$ cat config.mk
export PLATFORM = ihp-sg13g2
export DESIGN_NAME = i2c_byte_ctrl_flat
export DESIGN_NICKNAME = d
export VERILOG_FILES = /design/src/rtl/i2c_byte_ctrl_if.sv /design/src/rtl/i2c_byte_ctrl.sv /design/src/flat_wrapper.sv
export SDC_FILE = /design/constraint.sdc
export NUM_CORES = 1
export LEC_CHECK = 0
export ABC_AREA = 1
export BUFFER_PORTS_ARGS = -buffer_cell sg13g2_buf_2
export CORE_UTILIZATION = 53
export DETAILED_ROUTE_END_ITERATION = 12
export PLACE_DENSITY_LB_ADDON = 0.05
export SKIP_LAST_GASP = 1
export SLEW_MARGIN = 30
export SYNTH_ARGS = -nofsm -noshare
export SYNTH_HDL_FRONTEND = slang
export SYNTH_SLANG_ARGS = --single-unit
$ cat constraint.sdc
create_clock -name Clk -period 1.25 [get_ports Clk]
set_input_delay 0 -clock Clk [delete_from_list [all_inputs] [get_ports Clk]]
set_output_delay 0 -clock Clk [all_outputs]
set_load 0.01 [all_outputs]
$ cat src/rtl/i2c_byte_ctrl_if.sv
// -----------------------------------------------------------------------------
// i2c_byte_ctrl_if
// Bundle of host-side, bit-controller-side and byte-timer signals around the
// I2C byte controller.
//
// Handshakes (both levels, no data loss on stalls):
//   host  -> ctrl : Start/Stop/Read/Write are levels held by the host until
//                   Cmd_Ack pulses for one cycle; Din/Ack_In must be stable
//                   over that whole window.
//   ctrl  -> bit  : Bit_Cmd/Bit_Din are held constant until the bit
//                   controller pulses Bit_Ack for one cycle; Bit_Dout is valid
//                   in that cycle only. Al aborts whatever is in flight.
//
// Modports:
//   slave  - the byte controller itself
//   master - the environment (host, bit controller, byte timer)
// Dbg_State exposes the controller FSM state encoding for checkers.
// -----------------------------------------------------------------------------
interface i2c_byte_ctrl_if #(
    parameter int DW = 8
);
    // host command side
    logic          Start;
    logic          Stop;
    logic          Read;
    logic          Write;
    logic          Ack_In;
    logic [DW-1:0] Din;
    logic          Cmd_Ack;
    logic          Ack_Out;
    logic [DW-1:0] Dout;
    logic          Busy;
    // bit controller side
    logic [2:0]    Bit_Cmd;
    logic          Bit_Din;
    logic          Bit_Ack;
    logic          Bit_Dout;
    logic          Al;
    // external byte timer
    logic          Cnt_Load;
    logic          Cnt_Dec;
    logic          Cnt_Zero;
    // debug
    logic [2:0]    Dbg_State;

    modport slave (
        input  Start, Stop, Read, Write, Ack_In, Din,
        output Cmd_Ack, Ack_Out, Dout, Busy,
        output Bit_Cmd, Bit_Din,
        input  Bit_Ack, Bit_Dout, Al,
        output Cnt_Load, Cnt_Dec,
        input  Cnt_Zero,
        output Dbg_State
    );

    modport master (
        output Start, Stop, Read, Write, Ack_In, Din,
        input  Cmd_Ack, Ack_Out, Dout, Busy,
        input  Bit_Cmd, Bit_Din,
        output Bit_Ack, Bit_Dout, Al,
        input  Cnt_Load, Cnt_Dec,
        output Cnt_Zero,
        input  Dbg_State
    );
endinterface

$ cat src/rtl/i2c_byte_ctrl.sv
// -----------------------------------------------------------------------------
// i2c_byte_ctrl
// Byte-level controller of an I2C master. Turns host byte commands
// (START / WRITE / READ / STOP) into a sequence of single bit commands for the
// bit-level controller, shifts the data byte out/in MSB first, handles the
// 9th (ACK) bit and drives an external count-down timer that marks the last
// data bit of a byte.
//
// Ports:
//   Clk    clock
//   Rst_n  asynchronous reset, active low
//   bus    i2c_byte_ctrl_if.slave:
//            host    Start/Stop/Read/Write/Ack_In/Din in, Cmd_Ack/Ack_Out/
//                    Dout/Busy out
//            bit     Bit_Cmd/Bit_Din out, Bit_Ack/Bit_Dout/Al in
//            timer   Cnt_Load/Cnt_Dec out, Cnt_Zero in (timer loads DW-1)
//            debug   Dbg_State out (FSM state)
// -----------------------------------------------------------------------------
module i2c_byte_ctrl #(
    parameter int DW = 8
) (
    input logic            Clk,
    input logic            Rst_n,
    i2c_byte_ctrl_if.slave bus
);

    typedef enum logic [2:0] {
        S_IDLE  = 3'd0,
        S_START = 3'd1,
        S_WRITE = 3'd2,
        S_READ  = 3'd3,
        S_ACK   = 3'd4,
        S_STOP  = 3'd5
    } state_t;

    localparam logic [2:0] BC_NOP   = 3'b000;
    localparam logic [2:0] BC_START = 3'b001;
    localparam logic [2:0] BC_STOP  = 3'b010;
    localparam logic [2:0] BC_WRITE = 3'b011;
    localparam logic [2:0] BC_READ  = 3'b100;

    state_t        state_q, state_d;
    logic [2:0]    bit_cmd_q, bit_cmd_d;
    logic          bit_din_q, bit_din_d;
    logic          cmd_ack_q, cmd_ack_d;
    logic          ack_out_q, ack_out_d;
    logic          cnt_load_q, cnt_load_d;
    logic          was_read_q, was_read_d;
    logic [DW-1:0] sr_q, sr_d;
    logic [DW-1:0] sr_shift;
    logic          any_cmd;

    assign any_cmd  = bus.Start | bus.Stop | bus.Read | bus.Write;
    assign sr_shift = {sr_q[DW-2:0], bus.Bit_Dout};

    // State and registered outputs
    always_ff @(posedge Clk or negedge Rst_n) begin
        if (!Rst_n) begin
            state_q    <= S_IDLE;
            bit_cmd_q  <= BC_NOP;
            bit_din_q  <= 1'b0;
            cmd_ack_q  <= 1'b0;
            ack_out_q  <= 1'b0;
            cnt_load_q <= 1'b0;
            was_read_q <= 1'b0;
            sr_q       <= '0;
        end else begin
            state_q    <= state_d;
            bit_cmd_q  <= bit_cmd_d;
            bit_din_q  <= bit_din_d;
            cmd_ack_q  <= cmd_ack_d;
            ack_out_q  <= ack_out_d;
            cnt_load_q <= cnt_load_d;
            was_read_q <= was_read_d;
            sr_q       <= sr_d;
        end
    end

    // Next state and next registered outputs. Bit_Cmd is computed together
    // with the state so both change on the same edge.
    always_comb begin
        state_d    = state_q;
        bit_cmd_d  = bit_cmd_q;
        bit_din_d  = bit_din_q;
        cmd_ack_d  = 1'b0;
        ack_out_d  = ack_out_q;
        cnt_load_d = 1'b0;
        was_read_d = was_read_q;
        sr_d       = sr_q;

        if (bus.Al) begin
            // Arbitration lost wins over everything, including a Bit_Ack in
            // the same cycle: drop to IDLE silently, keep Dout/Ack_Out.
            state_d   = S_IDLE;
            bit_cmd_d = BC_NOP;
            bit_din_d = 1'b0;
        end else begin
            unique case (state_q)
                S_IDLE: begin
                    // Cmd_Ack is still high in the first IDLE cycle while the
                    // host drops its level; that cycle must not restart.
                    if (!cmd_ack_q && any_cmd) begin
                        sr_d       = bus.Din;
                        cnt_load_d = 1'b1;
                        if (bus.Start) begin
                            state_d   = S_START;
                            bit_cmd_d = BC_START;
                        end else if (bus.Read) begin
                            state_d   = S_READ;
                            bit_cmd_d = BC_READ;
                            bit_din_d = bus.Din[DW-1];
                        end else if (bus.Write) begin
                            state_d   = S_WRITE;
                            bit_cmd_d = BC_WRITE;
                            bit_din_d = bus.Din[DW-1];
                        end else begin
                            state_d   = S_STOP;
                            bit_cmd_d = BC_STOP;
                        end
                    end
                end

                S_START: begin
                    if (bus.Bit_Ack) begin
                        // Reload the timer: the data phase starts now.
                        cnt_load_d = 1'b1;
                        bit_din_d  = sr_q[DW-1];
                        if (bus.Read) begin
                            state_d   = S_READ;
                            bit_cmd_d = BC_READ;
                        end else begin
                            state_d   = S_WRITE;
                            bit_cmd_d = BC_WRITE;
                        end
                    end
                end

                S_WRITE, S_READ: begin
                    if (bus.Bit_Ack) begin
                        sr_d = sr_shift;
                        if (bus.Cnt_Zero) begin
                            // 8th data bit done: the ACK bit goes the other way.
                            state_d    = S_ACK;
                            was_read_d = (state_q == S_READ);
                            if (state_q == S_READ) begin
                                bit_cmd_d = BC_WRITE;
                                bit_din_d = bus.Ack_In;
                            end else begin
                                bit_cmd_d = BC_READ;
                                bit_din_d = 1'b1;
                            end
                        end else begin
                            bit_din_d = sr_shift[DW-1];
                        end
                    end
                end

                S_ACK: begin
                    if (bus.Bit_Ack) begin
                        if (!was_read_q) begin
                            ack_out_d = bus.Bit_Dout;
                        end
                        if (bus.Stop) begin
                            state_d   = S_STOP;
                            bit_cmd_d = BC_STOP;
                            bit_din_d = 1'b0;
                        end else begin
                            state_d   = S_IDLE;
                            bit_cmd_d = BC_NOP;
                            bit_din_d = 1'b0;
                            cmd_ack_d = 1'b1;
                        end
                    end
                end

                S_STOP: begin
                    if (bus.Bit_Ack) begin
                        state_d   = S_IDLE;
                        bit_cmd_d = BC_NOP;
                        bit_din_d = 1'b0;
                        cmd_ack_d = 1'b1;
                    end
                end

                default: begin
                    state_d   = S_IDLE;
                    bit_cmd_d = BC_NOP;
                    bit_din_d = 1'b0;
                end
            endcase
        end
    end

    // The acknowledge of the last data bit does not decrement: the timer is
    // already at zero and is reloaded for the next byte.
    assign bus.Cnt_Dec   = bus.Bit_Ack & ((state_q == S_WRITE) | (state_q == S_READ))
                           & ~bus.Cnt_Zero;
    assign bus.Cnt_Load  = cnt_load_q;
    assign bus.Busy      = (state_q != S_IDLE);
    assign bus.Bit_Cmd   = bit_cmd_q;
    assign bus.Bit_Din   = bit_din_q;
    assign bus.Cmd_Ack   = cmd_ack_q;
    assign bus.Ack_Out   = ack_out_q;
    assign bus.Dout      = sr_q;
    assign bus.Dbg_State = state_q;

endmodule
$ cat src/flat_wrapper.sv
// flat-port wrapper written by rule: the top's interface ports become plain ports
module i2c_byte_ctrl_flat 
#(
    parameter int DW = 8
)
  (Clk, Rst_n, bus_Start, bus_Stop, bus_Read, bus_Write, bus_Ack_In, bus_Din, bus_Cmd_Ack, bus_Ack_Out, bus_Dout, bus_Busy, bus_Bit_Cmd, bus_Bit_Din, bus_Bit_Ack, bus_Bit_Dout, bus_Al, bus_Cnt_Load, bus_Cnt_Dec, bus_Cnt_Zero, bus_Dbg_State);
  i2c_byte_ctrl_if #(.DW(DW)) bus_i ();
  input logic Clk;
  input logic Rst_n;
  input wire logic [$bits(bus_i.Start)-1:0] bus_Start;
  input wire logic [$bits(bus_i.Stop)-1:0] bus_Stop;
  input wire logic [$bits(bus_i.Read)-1:0] bus_Read;
  input wire logic [$bits(bus_i.Write)-1:0] bus_Write;
  input wire logic [$bits(bus_i.Ack_In)-1:0] bus_Ack_In;
  input wire logic [$bits(bus_i.Din)-1:0] bus_Din;
  output wire logic [$bits(bus_i.Cmd_Ack)-1:0] bus_Cmd_Ack;
  output wire logic [$bits(bus_i.Ack_Out)-1:0] bus_Ack_Out;
  output wire logic [$bits(bus_i.Dout)-1:0] bus_Dout;
  output wire logic [$bits(bus_i.Busy)-1:0] bus_Busy;
  output wire logic [$bits(bus_i.Bit_Cmd)-1:0] bus_Bit_Cmd;
  output wire logic [$bits(bus_i.Bit_Din)-1:0] bus_Bit_Din;
  input wire logic [$bits(bus_i.Bit_Ack)-1:0] bus_Bit_Ack;
  input wire logic [$bits(bus_i.Bit_Dout)-1:0] bus_Bit_Dout;
  input wire logic [$bits(bus_i.Al)-1:0] bus_Al;
  output wire logic [$bits(bus_i.Cnt_Load)-1:0] bus_Cnt_Load;
  output wire logic [$bits(bus_i.Cnt_Dec)-1:0] bus_Cnt_Dec;
  input wire logic [$bits(bus_i.Cnt_Zero)-1:0] bus_Cnt_Zero;
  output wire logic [$bits(bus_i.Dbg_State)-1:0] bus_Dbg_State;
  assign bus_i.Start = bus_Start;
  assign bus_i.Stop = bus_Stop;
  assign bus_i.Read = bus_Read;
  assign bus_i.Write = bus_Write;
  assign bus_i.Ack_In = bus_Ack_In;
  assign bus_i.Din = bus_Din;
  assign bus_Cmd_Ack = bus_i.Cmd_Ack;
  assign bus_Ack_Out = bus_i.Ack_Out;
  assign bus_Dout = bus_i.Dout;
  assign bus_Busy = bus_i.Busy;
  assign bus_Bit_Cmd = bus_i.Bit_Cmd;
  assign bus_Bit_Din = bus_i.Bit_Din;
  assign bus_i.Bit_Ack = bus_Bit_Ack;
  assign bus_i.Bit_Dout = bus_Bit_Dout;
  assign bus_i.Al = bus_Al;
  assign bus_Cnt_Load = bus_i.Cnt_Load;
  assign bus_Cnt_Dec = bus_i.Cnt_Dec;
  assign bus_i.Cnt_Zero = bus_Cnt_Zero;
  assign bus_Dbg_State = bus_i.Dbg_State;
  i2c_byte_ctrl #(.DW(DW)) u_core (.Clk(Clk), .Rst_n(Rst_n), .bus(bus_i));
endmodule
After elaboration in Yosys (flattened, before gate mapping) --
Cells that the tools add are included.
Word-level totals: bits in registers 19, input port bits 19, output and inout bits 20, logic and storage cells 93
Cells by class: eq/ne operators 16, multiplexer cells 48, bitwise gates (word level) 9, reduce and logical (&&, ||, !) cells 12
Operators by type and width (count):
- $mux W3 | 21
- $pmux W3 S5 | 2
- $mux W1 | 18
- $ne A3 B3 Y1 const B | 6
- $mux W8 | 2
- $pmux W8 S2 | 1
- $reduce_and A4 Y1 | 3
- $reduce_and A6 Y1 | 2
- $eq A3 B2 Y1 const B | 2
- $eq A3 B3 Y1 const B | 2
- $ne A4 B4 Y1 const B | 1
- $or A1 B1 Y1 | 4
- $pmux W1 S2 | 2
- $pmux W1 S4 | 1
- $reduce_or A2 Y1 | 2
- $eq A3 B1 Y1 const B | 1
- $logic_not A3 Y1 | 1
- $ne A3 B1 Y1 const B | 1
- $ne A3 B2 Y1 const B | 1
- $not A1 Y1 | 3
- $reduce_bool A3 Y1 | 1
- $and A1 B1 Y1 | 2
- $mux W2 | 1
- $ne A2 B1 Y1 const B | 1
- 4 further kinds | 4

Logic depth before layout (Yosys ltp) --
Gate-level depths: netlist of run 1.
depth in word-level cells 7, mapped depth 10

Worst setup path before layout of run 1 --
No wires, ideal clock.
kind reg-to-reg, from reg u_core.state_q[1] (netlist: u_core.bus.Dbg_State[1]), to reg u_core.sr_q[6] (netlist: u_core.bus.Dout[6]), library setup time 0.118 ns, data arrival time 0.839 ns, slack 0.293 ns, stages on the path, launching flop included 9, path buffers 1, period minus slack after synthesis 0.957 ns, path through dfrbpq_1 -> nor2_2 -> nand2_2 -> nor2b_2 -> nand2b_2 -> buf_8 -> nand2_2 -> nand2b_1 -> nand2_1
Between the ends: cells in the longest elaborated chain, start to end 4, elaborated cells on any way between the ends 9
RTL lines:
- start, declared | RTL line i2c_byte_ctrl.sv:42 | state_t state_q, state_d;
- start signal, assigned | RTL line i2c_byte_ctrl.sv:68 | state_q <= state_d;
- $eq A3 B2 Y1 | RTL line i2c_byte_ctrl.sv:98 | unique case (state_q)
- $reduce_or A2 Y1 | RTL line i2c_byte_ctrl.sv:98
- $ne A2 B2 Y1 (no source line) or $reduce_bool A2 Y1 (tied branches)
- $reduce_and A4 Y1 (no source line)
- end signal, assigned | RTL line i2c_byte_ctrl.sv:75 | sr_q <= sr_d;
- end, declared | RTL line i2c_byte_ctrl.sv:49 | logic [DW-1:0] sr_q, sr_d;
Parallel ways exist; a longest one is shown, timed or not. A chain may end at the register's enable or synchronous reset.

Final worst setup path of run 1 --
from reg u_core.state_q[2] (netlist: u_core.bus.Dbg_State[2]), to reg u_core.sr_q[2] (netlist: u_core.bus.Dout[2])
The elaborated chain is that of the path after synthesis.

==> impl_metrics.csv, run 1 <==
group,metric,value,unit
setup_path,worst-r2r-setup-slack,0.12,ns
job,maxCapViolations,0,
setup_path,worstPathArrival,1.22,ns
placed_design,numPortBuffers,38,
synthesis,syn_inst,169,
placed_design,dpl.hpwl,3.82,mm
setup_path,max_stage_delay,0.27,ns
floorplan,rows,16,
setup_path,start_kind,"flip-flop",
sta,whs,0.0364,ns
clock_tree,cts_sinks,19,
clock_tree,clk_pin_slew,0.06,ns
synthesis,yosysTopAreaCell,"dfrbpq_1",
clock_tree,cts_tree,"built",
setup_path,critPathRequiredTime,1.33,ns
clock_tree,cts_root_buffer,"buf_2",
clock_tree,cts_buffers,5,
hold_path,hp-class,"in -> reg",
synthesis,yosysMostFrequentCell,"nand2_1",
floorplan,dieArea,9880,sq um
grt,antenna_found_initial,0,
finish,antenna_cells,0,
floorplan,ioPinCount,39,
sta,fin_setup_tns,0,ns
synthesis,synth_top_area_share,42.3,%
clock_tree,cts_max_path_buffers,2,
clock_tree,h-tree-depth,2,
detailed_routing,drc,0,
synthesis,synth_nets,188,
detailed_routing,dr.pass1.iters,4,
sta,rsz0062_at_grt,"no",
hold_path,hp-start,"bus_Bit_Ack",
setup_path,r2r_start,"u_core.bus.Dbg_State[2]",
detailed_routing,routedWlPerCell,21.3,um
sta,slew_headroom,88.1,%
grt,grt_first_pass_wirelength,7.35,mm
power_and_ir_drop,peakVddDrop,15.1,mV
setup_path,critical_path_class,"reg -> reg",
sta,drv_fanout,0,
detailed_routing,viasPerCell,5.56,
clock_tree,cts_resized,0,
grt,grt_pass1_vias,1185,
grt,grt_use_total,7.00,%
power_and_ir_drop,leakagePower,0.0900,uW
synthesis,yosysWarnings,1,
clock_tree,clk_latency,0.19,ns
synthesis,ys_top_cells_by_count,"47 x nand2_1, 19 x dfrbpq_1, 18 x nor2_1, 17 x nand3_1, 15 x nand2b_1",
power_and_ir_drop,p_per_area,989,nW/um^2
sta,hold_violations,0,
synthesis,synthFlopType,"dfrbpq_1",
synthesis,syn_area_per_cell,13.0,sq um
detailed_routing,first_iter_violations,95,
setup_path,r2r-end,"u_core.bus.Dout[2]",
synthesis,synth_area,2200,sq um
sta,fin_skew,0.00591,ns
synthesis,synthDistinctLibCells,20,
floorplan,die_w,99.4,um
finish,fillers,208,
setup_path,end_kind,"flip-flop",
hold_path,holdPathStages,3,
floorplan,dieHeight,99.4,um
synthesis,seq_area_frac_synth,42.3,%
finish,syn_to_final_growth,20.0,%
synthesis,synthTopCellsByArea,"dfrbpq_1 42%, nand2_1 16%, nand3_1 7.0%",
outcome,status,"finished clean",
grt,grt_max_degree,9,
sta,fmax,0.882,GHz
grt,grt_overflow,0,
setup_path,reg2reg_depth,8,
sta,layout_min_cycle_time,1.13,ns
detailed_routing,wl,4.68,mm
detailed_routing,vias,1224,
setup_path,crit_path_end,"u_core.bus.Dout[2]",
setup_path,worstPathMaxFanout,8,
sta,tightest_slew,0.298,ns
detailed_routing,drtAntennaViolNets,0,
synthesis,synth_seq_cells,19,
sta,finalMaxSlewViolations,0,
placed_design,place.gp.congestion,0.489,
setup_path,path_cells,"inv_1 -> nand2_1 -> buf_1 -> buf_1 -> nand2b_1 -> o21ai_1 -> nand2b_2 -> nand2_1",
finish,layout.nets,240,
power_and_ir_drop,total_power,2610,uW
sta,min_period_over_period,90.7,%
sta,finalSetupViolations,0,
setup_path,crit_path_start,"u_core.bus.Dbg_State[2]",
floorplan,nWellTaps,0,
floorplan,core,3860,sq um
finish,layout-drive-gt1-share,25.0,%
floorplan,initial_core_util,57.0,%
setup_path,cpMaxStageDelayCell,"dfrbpq_1",
-- power breakdown --
group,switching (uW),total (uW),internal (uW)
Clock,128,210,81.9
Sequential,135,1330,1200
Combinational,601,1070,465
Total,864,2610,1740
-- how the worst min path moves through the flow --
stage | slack, ns | endpoint
6_report | 0.04 | u_core.bus.Cnt_Load
2_1_floorplan | 0.04 | bus_Cnt_Dec
4_1_cts | 0.01 | u_core.bus.Bit_Cmd[1]
5_1_grt | 0.02 | u_core.bus.Cnt_Load
3_3_place_gp | 0.20 | bus_Cnt_Dec
3_5_place_dp | 0.20 | bus_Cnt_Dec
-- state kept, by name, indices dropped and copies added (netlist names) --
register,flops
u_core.bus.Cnt_Load,1
u_core.bus.Dbg_State,3
u_core.bus.Cmd_Ack,1
u_core.was_read_q,1
u_core.bus.Dout,8
u_core.bus.Bit_Din,1
u_core.bus.Ack_Out,1
u_core.bus.Bit_Cmd,3
-- stage by stage --
step / setup slack [ns] / std cells / utilization [%] / cell area [sq um]
finish: 0.117 / 220 / 68.3 / 2640
global route: 0.0170 / 220 / 68.3 / 2640
floorplan: 0.293 / 169 / - / 2200
detailed placement: 0.153 / 212 / 66.2 / 2550
global placement: 0.217 / 212 / 66.2 / 2550
CTS: 0.133 / 218 / 67.5 / 2610
-- worst max-delay path, delay by kind of cell, from the launching register on --
family,cells,cell delay [ns]
buffers and inverters,3,0.41
and+or+nand+nor,4,0.29
DFF,1,0.27
AOI/OAI and AO/OA,1,0.05
-- layer usage --
layer	track usage, %	up-vias	routed length (um)
Metal1	-	652	-
Metal2	17.7	532	2490
Metal3	11.0	40	1980
Metal4	0.152	0	214
Metal5	0	-	0
-- final cells by class --
class | instances | area [sq um] | area share (%)
clock buffers | 5 | 45.4 | 1.72
repair buffers | 48 | 435 | 16.5
clock inverters | 1 | 5.44 | 0.206
flip-flops and latches | 19 | 931 | 35.3
multi-input cells | 134 | 1150 | 43.5
inverters | 13 | 72.6 | 2.75
-- logic make-up after synthesis --
group / count (synthesis) / synth area share [%]
AND/OR/NAND/NOR: 116 / 44.4
flip-flops: 19 / 42.3
AO/OA/AOI/OAI: 17 / 7.01
buffers and inverters: 16 / 5.45
multiplexers: 1 / 0.825
-- repair_timing --
item	CTS	global route
endpoints found under the hold margin	0	5
hold buffers	0	2
setup buffers	0	0
setup endpoints to repair	0	0
-- cells in the final DEF, fill, tap and decap left out --
cell type,count
a21oi_1,6
and3_1,1
buf_1,8
buf_2,43
dfrbpq_1,19
dlygate4sd3_1,2
inv_1,13
inv_2,1
mux2_1,1
nand2_1,47
nand2_2,4
nand2b_1,15
nand2b_2,4
nand3_1,17
nor2_1,18
nor2_2,1
nor2b_1,4
nor2b_2,2
nor3_1,3
o21ai_1,11
No activity file was read; power rests on OpenSTA's default activity.
==> run 2, diff against run 1 <==
--- a/config.mk
+++ b/config.mk
@@ -9,7 +9,9 @@
 export BUFFER_PORTS_ARGS = -buffer_cell sg13g2_buf_2
 export CORE_UTILIZATION = 53
 export DETAILED_ROUTE_END_ITERATION = 12
+export HOLD_SLACK_MARGIN = 0.03
 export PLACE_DENSITY_LB_ADDON = 0.05
+export RECOVER_POWER = 100
 export SKIP_LAST_GASP = 1
 export SLEW_MARGIN = 30
 export SYNTH_ARGS = -nofsm -noshare
==> run 2 against run 1 <==
Against the previous run: cell count is 0.45% higher; power decreased by 2.2%; global-route usage about the same; clock-buffer cell count did not move; worst setup slack lost 0.0062 ns; sequential cell count stayed put; sequential share of layout area is 0.37 points higher; sequential power about the same; wire length decreased by 0.51%; clock power barely moved; critical endpoint is now u_core.bus.Dout[0]; largest power group unchanged.
==> impl_metrics.csv, run 2 (synthesis gave the netlist of run 1 again) <==
group,metric,value,unit
finish,largest_reg_flops,8,
power_and_ir_drop,peakVddDrop,14.7,mV
floorplan,initial_core_util,57.0,%
outcome,status,"finished clean",
sta,fin_setup_tns,0,ns
detailed_routing,routedLengthmetal2,2.55,mm
sta,drv_fanout,0,
placed_design,post-place-ws,0.153,ns
grt,antenna_found_initial,0,
floorplan,core,3860,sq um
detailed_routing,first_iter_violations,116,
floorplan,nWellTaps,0,
detailed_routing,metal3_wirelength,1.93,mm
setup_path,start_kind,"flip-flop",
clock_tree,cts_resized,0,
grt,grt_max_degree,9,
detailed_routing,viasPerCell,5.55,
clock_tree,cts_max_path_buffers,2,
setup_path,critPathRequiredTime,1.33,ns
sta,finalSetupViolations,0,
setup_path,path_delay_family,"simple AND/OR/NAND/NOR gates",
grt,grt_use_total,7.02,%
setup_path,cp_common_cell,"nand2_1",
sta,min_period_over_period,91.2,%
detailed_routing,drtAntennaViolNets,0,
clock_tree,cts_buffers,5,
power_and_ir_drop,p_per_area,977,nW/um^2
placed_design,dpl.hpwl,3.82,mm
setup_path,critical_path_class,"reg -> reg",
floorplan,rows,16,
power_and_ir_drop,total_power,2550,uW
clock_tree,cts_tree,"built",
setup_path,critPathBufInv,2,
placed_design,place.gp.congestion,0.489,
sta,hold_violations,0,
floorplan,dieHeight,99.4,um
sta,worst_slack,0.110,ns
grt,grt_pass1_vias,1199,
floorplan,die_w,99.4,um
clock_tree,cts_root_buffer,"buf_2",
setup_path,cpMaxStageDelayCell,"dfrbpq_1",
detailed_routing,routedWlPerCell,21.1,um
finish,final_cell_mix,"49 x nand2_1, 28 x buf_1, 23 x buf_2",
job,maxCapViolations,0,
finish,fin_util,67.6,%
clock_tree,cts_sinks,19,
finish,layout.nets,241,
power_and_ir_drop,p_seq_share,52.1,%
sta,finalMaxSlewViolations,0,
finish,antenna_cells,0,
power_and_ir_drop,leakagePower,0.0907,uW
detailed_routing,drc,0,
floorplan,ioPinCount,39,
placed_design,numPortBuffers,38,
grt,grt_overflow,0,
grt,grt_first_pass_wirelength,7.39,mm
setup_path,end_kind,"flip-flop",
detailed_routing,vias,1227,
power_and_ir_drop,internal_power,1690,uW
finish,layout_commonest_cell,"nand2_1",
sta,tightest_slew,0.299,ns
setup_path,worstPathArrival,1.22,ns
sta,rsz0062_at_grt,"no",
power_and_ir_drop,power.switching,857,uW
sta,fmax,0.877,GHz
finish,layout-drive-gt1-share,14.9,%
power_and_ir_drop,power_frac_clock,8.3,%
clock_tree,h-tree-depth,2,
clock_tree,clk_latency,0.19,ns
hold_path,hp-class,"in -> reg",
clock_tree,clk_pin_slew,0.06,ns
setup_path,max_stage_delay,0.26,ns
detailed_routing,dr.pass1.iters,4,
setup_path,path_cells,"inv_2 -> nand2_1 -> nor2b_2 -> nand2b_2 -> buf_1 -> nand3_1 -> nand2_1",
sta,fin_skew,0.00675,ns
sta,slew_headroom,88.1,%
setup_path,worstPathMaxFanout,8,
detailed_routing,route.metal4.wl,164,um
floorplan,dieArea,9880,sq um
placed_design,dp_cells,212,
finish,syn_to_final_growth,18.7,%
detailed_routing,wl,4.66,mm
finish,final_cells,221,
sta,layout_min_cycle_time,1.14,ns
power_and_ir_drop,p_comb_share,39.7,%
power_and_ir_drop,swShare,33.6,%
-- run 2: cell count changes in the layout (fill, tap and decap cells not counted), sizes merged --
cell / previous run / this run
dlygate4sd3: 2 / 3
-- run 2: power groups by stage --
stage / combinational, uW / clock (uW) / sequential, uW
finish: 1010 / 210 / 1330
global route: 1140 / 244 / 1360
CTS: 1070 / 215 / 1330
detailed placement: 1060 / 0 / 1350
global placement: 1040 / 0 / 1330
floorplan: 652 / 0 / 1370
-- run 2: final timing paths --
check                                        startpoint               endpoint  slack (ns)  cells past startpoint
worst max-delay path            u_core.bus.Dbg_State[0]     u_core.bus.Dout[0]        0.11                      7
max in group asynchronous                         Rst_n    u_core.bus.Cnt_Load        0.51                      3
worst min-delay path                             bus_Al  u_core.bus.Bit_Cmd[2]        0.07                      4
worst min register to register       u_core.bus.Bit_Din     u_core.bus.Bit_Din        0.30                      2
min in group asynchronous                         Rst_n      u_core.was_read_q        0.43                      2
worst max register to register  u_core.bus.Dbg_State[0]     u_core.bus.Dout[0]        0.11                      7
-- run 2: per-stage QoR --
stage	hold slack [ns]	cell area (sq um)
floorplan	0.0387	2200
global placement	0.201	2550
detailed placement	0.201	2550
CTS	0.0624	2650
global route	0.0561	2610
finish	0.0739	2610
-- run 2: timing repair --
| action | 4_1_cts | 5_1_grt |
|---|---|---|
| hold buffers | 3 | 0 |
| setup endpoints to repair | 0 | 0 |
| hold endpoints to repair | 6 | 0 |
| setup buffers | 0 | 0 |
-- run 2: worst reg2reg max path: cells and delay by family, from the launching register on --
kind	cells	stage delay (ns)
buf+inv	2	0.24
simple gates	5	0.54
flops	1	0.26
-- run 2: metal layers --
metal	up-vias	share of wire, %	global-route usage [%]
Metal5	-	0.43	0
Metal4	5	3.5	0.152
Metal3	37	41	10.9
Metal2	530	55	17.9
Metal1	655	-	-
-- run 2: cell type report --
class                   count  area, sq um
fillers                   208         1250
repair buffers             49          415
multi-input cells         134         1140
clock buffers               5         45.4
clock inverters             1         5.44
flip-flops and latches     19          931
inverters                  13         72.6
==> run 3, diff against run 2 <==
--- a/config.mk
+++ b/config.mk
@@ -5,9 +5,8 @@
 export SDC_FILE = /design/constraint.sdc
 export NUM_CORES = 1
 export LEC_CHECK = 0
-export ABC_AREA = 1
 export BUFFER_PORTS_ARGS = -buffer_cell sg13g2_buf_2
-export CORE_UTILIZATION = 53
+export CORE_UTILIZATION = 52
 export DETAILED_ROUTE_END_ITERATION = 12
 export HOLD_SLACK_MARGIN = 0.03
 export PLACE_DENSITY_LB_ADDON = 0.05
==> run 3 against run 2 <==
Against the previous run: global-route usage shrank 0.54 points; sequential share of layout area increased by 1.2 points; sequential cell count unchanged; clock skew about the same; non-clock buffer count up 4; combinational power grew 7%; highest routed layer is now Metal4; sequential power about the same; critical path depth down 3; critical endpoint is now u_core.bus.Bit_Cmd[1]; worst setup slack worse by 0.021 ns.
==> impl_metrics.csv, run 3 <==
group,metric,value,unit
floorplan,initial_core_util,55.1,%
floorplan,ioPinCount,39,
clock_tree,clk_pin_slew,0.06,ns
grt,grt_pass1_vias,1083,
detailed_routing,drc,0,
setup_path,worstPathArrival,1.24,ns
detailed_routing,viasPerCell,6.02,
floorplan,dieArea,9690,sq um
synthesis,synth_nets,139,
sta,hold_violations,0,
grt,grt_use_total,6.47,%
setup_path,path_delay_family,"compound AO/OA/AOI/OAI gates",
power_and_ir_drop,power_frac_clock,8.3,%
synthesis,syn_inst,120,
power_and_ir_drop,p_comb_share,41.3,%
setup_path,cpMaxStageDelayCell,"o21ai_1",
synthesis,yosysMostFrequentCell,"mux2_1",
sta,whs,0.0525,ns
outcome,status,"finished clean",
power_and_ir_drop,p_per_area,1040,nW/um^2
finish,layout_commonest_cell,"buf_2",
detailed_routing,first_iter_violations,59,
sta,finalMaxSlewViolations,0,
floorplan,core,3800,sq um
synthesis,synth_seq_cells,19,
floorplan,dieHeight,98.5,um
detailed_routing,dr.pass1.iters,4,
synthesis,synthFlopType,"dfrbpq_1",
grt,grt_overflow,0,
clock_tree,cts_root_buffer,"buf_2",
synthesis,synth_top_area_share,44.5,%
synthesis,yosysTopAreaCell,"dfrbpq_1",
clock_tree,cts_max_path_buffers,2,
grt,grt_max_degree,9,
setup_path,start_kind,"flip-flop",
power_and_ir_drop,p_seq_share,50.4,%
grt,antenna_found_initial,0,
finish,final_cell_mix,"27 x buf_2, 26 x buf_1, 24 x mux2_1",
floorplan,die_w,98.5,um
setup_path,max_stage_delay,0.35,ns
finish,syn_to_final_growth,20.8,%
finish,final_cells,172,
sta,fmax,0.861,GHz
sta,finalSetupViolations,0,
clock_tree,clk_latency,0.19,ns
detailed_routing,wl,4.21,mm
placed_design,dp_cells,161,
sta,worst_slack,0.0891,ns
floorplan,nWellTaps,0,
clock_tree,cts_sinks,19,
grt,grt_first_pass_wirelength,6.72,mm
synthesis,yosysWarnings,1,
setup_path,worstPathMaxFanout,8,
synthesis,synthTopCellsByArea,"dfrbpq_1 44%, mux2_1 21%, a21oi_1 3.5%",
sta,tightest_slew,0.418,ns
finish,layout.nets,192,
setup_path,end_kind,"flip-flop",
detailed_routing,drtAntennaViolNets,0,
power_and_ir_drop,swShare,29.3,%
synthesis,synth_area,2090,sq um
sta,drv_fanout,0,
setup_path,critPathBufInv,0,
power_and_ir_drop,peakVddDrop,5.87,mV
placed_design,numPortBuffers,38,
detailed_routing,vias,1035,
sta,rsz0062_at_grt,"no",
synthesis,syn_area_per_cell,17.4,sq um
power_and_ir_drop,power.switching,769,uW
synthesis,ys_top_cells_by_count,"24 x mux2_1, 19 x dfrbpq_1, 8 x a21oi_1, 8 x nor2_1",
sta,fin_skew,0.00689,ns
sta,slew_headroom,83.3,%
placed_design,dpl.hpwl,3.30,mm
synthesis,seq_area_frac_synth,44.5,%
finish,layout-drive-gt1-share,17.4,%
clock_tree,cts_tree,"built",
job,maxCapViolations,0,
power_and_ir_drop,leakagePower,0.0927,uW
placed_design,place.gp.congestion,0.475,
detailed_routing,routedWlPerCell,24.5,um
clock_tree,cts_buffers,5,
placed_design,post-place-ws,0.0741,ns
sta,min_period_over_period,92.9,%
finish,antenna_cells,0,
power_and_ir_drop,internal_power,1850,uW
sta,layout_min_cycle_time,1.16,ns
setup_path,critical_path_class,"reg -> reg",
setup_path,critPathRequiredTime,1.33,ns
setup_path,path_cells,"or2_1 -> a21oi_1 -> o21ai_1 -> mux2_1",
hold_path,hp-class,"in -> reg",
clock_tree,h-tree-depth,2,
finish,largest_reg_flops,8,
floorplan,rows,16,
synthesis,synthDistinctLibCells,25,
sta,fin_setup_tns,0,ns
## run 3: cell types whose count changed in the layout (fill, tap and decap cells not counted), sizes merged, moves of 3 or more
cell and change:
nand3 -14, a21oi +3, nor4 +5, a22oi +3, inv -7, nand2b -15, nor2 -11, mux2 +23
o21ai -4, nand2 -44, buf +3
## run 3: area by class of cell
class                      count  area (sq um)
multi-input combinational     88          1040
inverter                       6          32.7
sequential                    19           931
clock inverter                 1          5.44
clock buffer                   5          45.4
timing repair buffer          53           477
fill                         201          1270
## run 3: repair_timing
item                                    CTS  global route
setup buffers                             0             1
hold buffers                              4             0
endpoints found under the hold margin     9             0
gates resized for setup                   0             1
endpoints found under the setup margin    0             8
## run 3: per-stage QoR
step                      util (%)  total power, uW  area, sq um
final                         66.5             2620         2530
after global routing          66.5             2790         2530
after CTS                     66.9             2670         2550
after detailed placement      63.9             2450         2430
after global placement        63.9             2420         2430
after floorplan                  -             2100         2090
## run 3: power by group through the flow
| stage | sequential [uW] | clock, uW | combinational [uW] |
|---|---|---|---|
| CTS | 1330 | 225 | 1120 |
| global route | 1350 | 249 | 1200 |
| finish | 1320 | 216 | 1080 |
| global placement | 1340 | 0 | 1080 |
| detailed placement | 1340 | 0 | 1100 |
| floorplan | 1350 | 0 | 745 |
## run 3: cell families (layout without fill, tap and decap cells)
group           count (synthesis)  in the layout  synth area share, %
buf+inv                        13             65                 5.46
flops                          19             19                 44.5
mux                            24             24                 20.8
simple gates                   42             42                 18.6
compound gates                 22             22                 10.7
## run 3: path summary, 6_finish.rpt
| path | from | slack [ns] | cells after the start | end |
|---|---|---|---|---|
| worst max-delay path | u_core.bus.Dbg_State[0] | 0.09 | 4 | u_core.bus.Bit_Cmd[1] |
| worst min-delay path | bus_Cnt_Zero | 0.05 | 3 | u_core.was_read_q |
| worst max register to register | u_core.bus.Dbg_State[0] | 0.09 | 4 | u_core.bus.Bit_Cmd[1] |
| worst min register to register | u_core.was_read_q | 0.30 | 2 | u_core.was_read_q |
| max in group asynchronous | Rst_n | 0.49 | 3 | u_core.bus.Dout[6] |
| min in group asynchronous | Rst_n | 0.46 | 2 | u_core.bus.Ack_Out |
## run 3: layer usage
metal	GRT usage [%]	wire length (um)	up-vias
Metal5	0	0	-
Metal4	0.363	216	0
Metal3	9.86	1870	32
Metal1	-	-	541
Metal2	16.6	2120	462
## run 3: worst min-delay path: stages
cell	delay (ns)
buf_2	0.08
nand4_1	0.07
o21ai_1	0.06
